$ cat config.mk
export PLATFORM = asap7
export DESIGN_NAME = md_sequencer
export DESIGN_NICKNAME = d
export VERILOG_FILES = /design/src/rtl/md_sequencer.sv
export SDC_FILE = /design/constraint.sdc
export NUM_CORES = 2
export LEC_CHECK = 0
export BUFFER_PORTS_ARGS = -buffer_cell BUFx2_ASAP7_75t_R
export CAP_MARGIN = 20
export CORE_MARGIN = 0.75
export CORE_UTILIZATION = 25
export CORNER = TC
export CTS_CLUSTER_DIAMETER = 10
export DETAILED_ROUTE_END_ITERATION = 10
export PLACE_DENSITY = 0.4
export RECOVER_POWER = 25
export REMOVE_ABC_BUFFERS = 1
export SYNTH_ARGS = -nofsm -noshare
export SYNTH_HDL_FRONTEND = slang
export SYNTH_SLANG_ARGS = --single-unit
$ cat constraint.sdc
# times in ps, capacitances in fF
create_clock -name clk -period 1180 [get_ports clk]
set_input_delay 118 -clock clk [delete_from_list [all_inputs] [get_ports clk]]
set_output_delay 118 -clock clk [all_outputs]
set_load 1 [all_outputs]
$ cat src/rtl/md_sequencer.sv
// md_sequencer: EX-stage multiply/divide sequencer owning the HI/LO registers.
// Multiplies finish after a fixed MULT_CYCLES countdown. Divides run a 32-step
// restoring shift-subtract loop followed by one FIX cycle that applies signs.
// Optional build macro: MD_SEQ_DIV0_EARLY_EN (a zero divisor skips the 32 steps).
module md_sequencer #(
    parameter int unsigned MULT_CYCLES = 5
) (
    input  logic        clk,
    input  logic        reset,
    input  logic        op_valid,
    input  logic [2:0]  op,
    input  logic [31:0] rs,
    input  logic [31:0] rt,
    output logic        stall,
    output logic        busy,
    output logic [31:0] rd_data,
    output logic [31:0] hi,
    output logic [31:0] lo
);

    localparam logic [2:0] OpMult  = 3'd0;
    localparam logic [2:0] OpMultu = 3'd1;
    localparam logic [2:0] OpDiv   = 3'd2;
    localparam logic [2:0] OpDivu  = 3'd3;
    localparam logic [2:0] OpMthi  = 3'd4;
    localparam logic [2:0] OpMtlo  = 3'd5;
    localparam logic [2:0] OpMfhi  = 3'd6;
    localparam logic [2:0] OpMflo  = 3'd7;

    localparam logic [4:0] MulLoad = 5'(MULT_CYCLES - 1);
    localparam logic [4:0] DivLoad = 5'd31;

    typedef enum logic [1:0] {StIdle, StMul, StDiv, StFix} state_e;

    state_e      state_q;
    logic        busy_q;
    logic [31:0] hi_q, lo_q;
    logic [4:0]  cnt_q;
    // opa_q: multiplicand, or dividend magnitude that becomes the quotient.
    logic [31:0] opa_q, opb_q;
    logic [31:0] rem_q;
    logic [31:0] rs_q;          // rs as issued, returned in HI on divide by zero
    logic        mul_signed_q;
    logic        q_neg_q, r_neg_q;

    logic        accept;
    logic        div_signed;
    logic [31:0] rs_mag, rt_mag;
    logic [63:0] mul_a, mul_b, mul_prod;
    logic [33:0] div_trial;
    logic        div_borrow;
    logic [31:0] q_fix, r_fix;
    logic        div0;

    assign accept = op_valid && !busy_q;

    // Operand magnitudes at issue; DIVU passes raw values through.
    always_comb begin
        div_signed = (op == OpDiv);
        rs_mag     = (div_signed && rs[31]) ? (32'd0 - rs) : rs;
        rt_mag     = (div_signed && rt[31]) ? (32'd0 - rt) : rt;
    end

    // Low 64 bits of the extended product are correct for both signednesses.
    always_comb begin
        mul_a    = {{32{mul_signed_q & opa_q[31]}}, opa_q};
        mul_b    = {{32{mul_signed_q & opb_q[31]}}, opb_q};
        mul_prod = mul_a * mul_b;
    end

    // One restoring step: shift the next dividend bit into the remainder and trial-subtract.
    always_comb begin
        div_trial  = {1'b0, rem_q, opa_q[31]} - {2'b00, opb_q};
        div_borrow = div_trial[33];
    end

    // Sign correction and divide-by-zero detection for the FIX cycle.
    always_comb begin
        q_fix = q_neg_q ? (32'd0 - opa_q) : opa_q;
        r_fix = r_neg_q ? (32'd0 - rem_q) : rem_q;
        div0  = (opb_q == 32'd0);
    end

    // Sequencer FSM with registered busy and architectural HI/LO.
    always_ff @(posedge clk) begin
        if (reset) begin
            state_q      <= StIdle;
            busy_q       <= 1'b0;
            hi_q         <= 32'd0;
            lo_q         <= 32'd0;
            cnt_q        <= 5'd0;
            opa_q        <= 32'd0;
            opb_q        <= 32'd0;
            rem_q        <= 32'd0;
            rs_q         <= 32'd0;
            mul_signed_q <= 1'b0;
            q_neg_q      <= 1'b0;
            r_neg_q      <= 1'b0;
        end else begin
            unique case (state_q)
                StIdle: begin
                    if (accept) begin
                        unique case (op)
                            OpMult, OpMultu: begin
                                opa_q        <= rs;
                                opb_q        <= rt;
                                mul_signed_q <= (op == OpMult);
                                cnt_q        <= MulLoad;
                                busy_q       <= 1'b1;
                                state_q      <= StMul;
                            end
                            OpDiv, OpDivu: begin
                                opa_q   <= rs_mag;
                                opb_q   <= rt_mag;
                                rem_q   <= 32'd0;
                                rs_q    <= rs;
                                q_neg_q <= div_signed && (rs[31] ^ rt[31]);
                                r_neg_q <= div_signed && rs[31];
                                cnt_q   <= DivLoad;
                                busy_q  <= 1'b1;
`ifdef MD_SEQ_DIV0_EARLY_EN
                                state_q <= (rt == 32'd0) ? StFix : StDiv;
`else
                                state_q <= StDiv;
`endif
                            end
                            OpMthi: hi_q <= rs;
                            OpMtlo: lo_q <= rs;
                            default: ;  // MFHI/MFLO are combinational reads
                        endcase
                    end
                end
                StMul: begin
                    if (cnt_q == 5'd0) begin
                        hi_q    <= mul_prod[63:32];
                        lo_q    <= mul_prod[31:0];
                        busy_q  <= 1'b0;
                        state_q <= StIdle;
                    end else begin
                        cnt_q <= cnt_q - 5'd1;
                    end
                end
                StDiv: begin
                    opa_q <= {opa_q[30:0], ~div_borrow};
                    rem_q <= div_borrow ? {rem_q[30:0], opa_q[31]} : div_trial[31:0];
                    if (cnt_q == 5'd0) begin
                        state_q <= StFix;
                    end else begin
                        cnt_q <= cnt_q - 5'd1;
                    end
                end
                StFix: begin
                    if (div0) begin
                        hi_q <= rs_q;
                        lo_q <= 32'hFFFF_FFFF;
                    end else begin
                        hi_q <= r_fix;
                        lo_q <= q_fix;
                    end
                    busy_q  <= 1'b0;
                    state_q <= StIdle;
                end
                default: state_q <= StIdle;
            endcase
        end
    end

    // Zero-latency HI/LO read on an accepted MFHI/MFLO.
    always_comb begin
        rd_data = 32'd0;
        if (accept && op == OpMfhi) rd_data = hi_q;
        if (accept && op == OpMflo) rd_data = lo_q;
    end

    assign busy  = busy_q;
    assign stall = op_valid && busy_q;
    assign hi    = hi_q;
    assign lo    = lo_q;

endmodule

==> impl_metrics.py <==
metrics = {
    "hold_path": {
        "hold_path.class": "in2reg",
        "worst_hold_path.num_cells": 3,
        "min_from": "rt[30]",
        "worstHoldEndpoint": "opb_q[31]$_SDFFE_PP0P_",
    },
    "finish": {
        "design.final.nets": 8317,
        "post_route_cells_drive_above_1_share_pct": 29.53,
        "antenna_cells_inserted": 0,
        "layout-area-overhead-vs-synth_pct": 8.292,
        "fin_util_pct": 27.17,
        "fill_cells": 14440,
        "final_instance_area_um2": 818.6,
    },
    "routing": {
        "avgRoutedWirePerCell_um": 3.046,
        "vias": 56340,
        "drc": 0,
        "drt_pass1_iterations": 6,
        "route.detailed.vias_per_inst": 7.170,
        "postRouteWirelength_mm": 23.93,
        "drt_iter0_drc": 1050,
        "ant_nets": 0,
    },
    "floorplan": {
        "die_width_um": 56.49,
        "top_level_ports": 168,
        "die_area_mm2": 0.003191,
        "design.core.area_mm2": 0.003013,
        "initial_core_util_pct": 25.09,
        "row_count": 203,
        "die_h_um": 56.49,
    },
    "yosys": {
        "synth_area_um2": 755.9,
        "synth_warnings": 1,
        "synthDominantCellAreaShare_pct": 27.57,
        "yosys-top-cells-area": "FAx1_ASAP7_75t_R, NOR2x1_ASAP7_75t_R, INVx1_ASAP7_75t_R",
        "synth_area_per_cell_um2": 0.1074,
        "yosysUniqueCellTypes": 38,
        "synth_seq_cells": 203,
        "synth_seq_area_share_pct": 7.831,
        "synth_top_area_cell": "FAx1_ASAP7_75t_R",
        "postSynthCellCount": 7035,
    },
    "worst_setup_path": {
        "rr_endpoint": "hi[28]$_SDFFE_PP0P_",
        "cp_slowest_stage_delay_ps": 75,
        "critical_path.max_fanout": 25,
        "r2r_setup_slack_ps": 34,
        "critical_path.top_delay_family": "adder cells",
        "worst_setup_path_start_kind": "register",
        "cp.required_ps": 1256,
        "r2r_start": "opb_q[6]$_SDFFE_PP0P_",
        "r2r_cells": 29,
        "critPathArrivalTime_ps": 1222,
        "critical-path-slowest-cell": "FAx1_ASAP7_75t_R",
        "timing_worst_setup_path_type": "reg2reg",
        "path_buf_inv": 7,
        "critPathMostFrequentCell": "FAx1_ASAP7_75t_R",
        "sort_of_element_at_the_end_of_the_critical_path": "register",
    },
    "power_and_ir_drop": {
        "p_leak_nw": 827.7,
        "power.density_mw_per_mm2": 2311,
        "vdd_drop_max_mv": 1.837,
    },
    "clock_network": {
        "cts_htree_levels": 1,
        "cts-buffers-inserted": 27,
        "cts_max_path_buffers": 3,
        "numClockSinks": 203,
        "clk_transition_reported_paths_ps": 15,
        "insertion_delay_ps": 96,
        "clock_tree.root_cell": "BUFx16f_ASAP7_75t_R",
        "tritoncts": "done",
    },
    "status": {
        "status": "finished with violations",
        "violations": "slew limit",
    },
    "timing": {
        "fmax_mhz": 872.9,
        "setup_ws_post_layout_ps": 34.41,
        "timing.max_slew.rel_slack_pct": -0.3916,
        "min_period_ps": 1146,
        "drv_slew": 11,
        "clock-skew-final_ps": 12.08,
        "final_hold_viols": 0,
        "fin_setup_tns_ps": 0,
        "tightestPinTransition_ps": 321.3,
        "hold_ws_ps": 60.26,
        "finalSetupViolCount": 0,
        "final_min_period_over_clock_period_pct": 97.08,
    },
    "global_routing": {
        "grt_overflow": 0,
        "grt_pass1_wl_mm": 34.63,
        "track_usage_pct": 8.934,
        "largest_net_degree_at_the_start_of_global_routing": 103,
        "via_count_of_the_first_global_routing_pass": 52720,
    },
    "placement": {
        "place_hpwl_mm": 19.78,
        "gp_routability_congestion": 0.5921,
        "placed_area_um2": 787.3,
        "dp_slack_ps": -27.88,
        "numPortBuffers": 167,
    },
    "run": {
        "max_cap_viol_count": 0,
    },
}
cell families (layout without fill, tap and decap cells):
group	Yosys count	count (layout)	share of synthesized area [%]
AOI/OAI and AO/OA	764	764	11.36
DFF	203	203	7.831
buffers and inverters	2367	2579	15.32
adders and majority gates	1166	1166	30.09
xor gates and xnor gates	596	596	12.65
and+or+nand+nor	1939	1939	22.75
layout make-up:
cell class / count / area (um^2) / share of cell area (%)
timing repair buffer: 583 / 56.18 / 6.863
clock buffer: 28 / 11.66 / 1.425
inverter: 1946 / 85.18 / 10.41
clock inverter: 22 / 6.561 / 0.8015
tap: 611 / 17.82 / 2.177
multi-input combinational: 4465 / 581.1 / 70.99
sequential: 203 / 60.10 / 7.342
worst reg2reg max path, delay by kind of cell, from the launching register on:
kind / cells / stage delay, ps
buffers and inverters: 7 / 181
xor gates and xnor gates: 6 / 232
DFF: 1 / 71
and+or+nand+nor: 4 / 161
AOI/OAI and AO/OA: 6 / 153
adders and majority gates: 6 / 329
worst max-delay path by stage:
stage / startpoint / slack, ps / cells after the start / endpoint
finish: opb_q[6]$_SDFFE_PP0P_ / 34 / 29 / hi[28]$_SDFFE_PP0P_
CTS: opb_q[3]$_SDFFE_PP0P_ / 2 / 32 / hi[28]$_SDFFE_PP0P_
global route: opa_q[3]$_SDFFE_PP0P_ / -3 / 31 / hi[31]$_SDFFE_PP0P_
floorplan: opb_q[7]$_SDFFE_PP0P_ / -130 / 30 / hi[31]$_SDFFE_PP0P_
global placement: mul_signed_q$_SDFFE_PP0P_ / -44 / 26 / hi[31]$_SDFFE_PP0P_
detailed placement: mul_signed_q$_SDFFE_PP0P_ / -28 / 26 / hi[31]$_SDFFE_PP0P_
sequential cells by signal, summed over array words and instances, names as in the netlist:
signal,cells
q_neg_q,1
cnt_q,5
busy,1
lo,32
hi,32
opa_q,32
mul_signed_q,1
r_neg_q,1
opb_q,32
rem_q,32
rs_q,32
state_q,2
layout by cell type, fill, tap and decap left out, types with 141 or more instances in the layout:
cell,n
BUFx3_ASAP7_75t_R,306
AND2x2_ASAP7_75t_R,157
XOR2x2_ASAP7_75t_R,252
NOR2x1_ASAP7_75t_R,1046
DFFHQNx1_ASAP7_75t_R,141
MAJx2_ASAP7_75t_R,145
AO21x1_ASAP7_75t_R,223
XNOR2x2_ASAP7_75t_R,344
BUFx2_ASAP7_75t_R,167
OR2x2_ASAP7_75t_R,217
OA211x2_ASAP7_75t_R,161
FAx1_ASAP7_75t_R,1021
NAND2x1_ASAP7_75t_R,239
INVx1_ASAP7_75t_R,1944
through the flow:
stage          total power, mW  std cells
2_1_floorplan            1.183       6614
3_3_place_gp             1.448       7679
3_5_place_dp             1.449       7679
4_1_cts                  1.849       7735
5_1_grt                  1.972       7858
6_report                 1.892       7858
report_power, final:
| group | internal (mW) | switching (mW) | leakage (nW) | total [mW] |
|---|---|---|---|---|
| Clock | 0.245 | 0.150 | 24.3 | 0.395 |
| Sequential | 0.237 | 0.0323 | 48.3 | 0.270 |
| Combinational | 0.513 | 0.713 | 755 | 1.23 |
synth_stat cells, drive strengths merged:
master  instances
AND2          157
AND3          114
AND4           21
AND5           11
AO21          227
AO22           12
AO221          70
AO222           6
AO31            3
AO32           33
AOI21          18
AOI211          8
AOI22          10
AOI221          2
BUF           421
DFFHQN        203
FA           1021
INV          1946
MAJ           145
NAND2         239
NAND3          16
NOR2         1048
NOR3            3
OA21          135
OA211         161
OA22           10
OA222           3
OA31            1
OA33            1
OAI21          34
OAI22          30
OR2           218
OR3            93
OR4            13
OR5             6
XNOR2         344
XOR2          252
routing by layer:
| metal | up-vias | routed length (um) | global-route usage [%] |
|---|---|---|---|
| M2 | 34630 | 9975 | 22.10 |
| M3 | 2685 | 11920 | 18.54 |
| M1 | 18830 | - | - |
| M4 | 192 | 1699 | 1.799 |
| M6 | 0 | 3 | 0 |
| M7 | - | 0 | 0 |
| M5 | 2 | 336 | 0.7402 |
repair_timing:
action                                 4_1_cts  5_1_grt
setup buffers                                6      122
hold buffers                                 0        0
cloned                                       0        1
endpoints found under the hold margin        0        0
setup endpoints to repair                    2       26
resized for setup                            0       31
pin swaps                                    3       76
(Power assumes the default switching activity.)
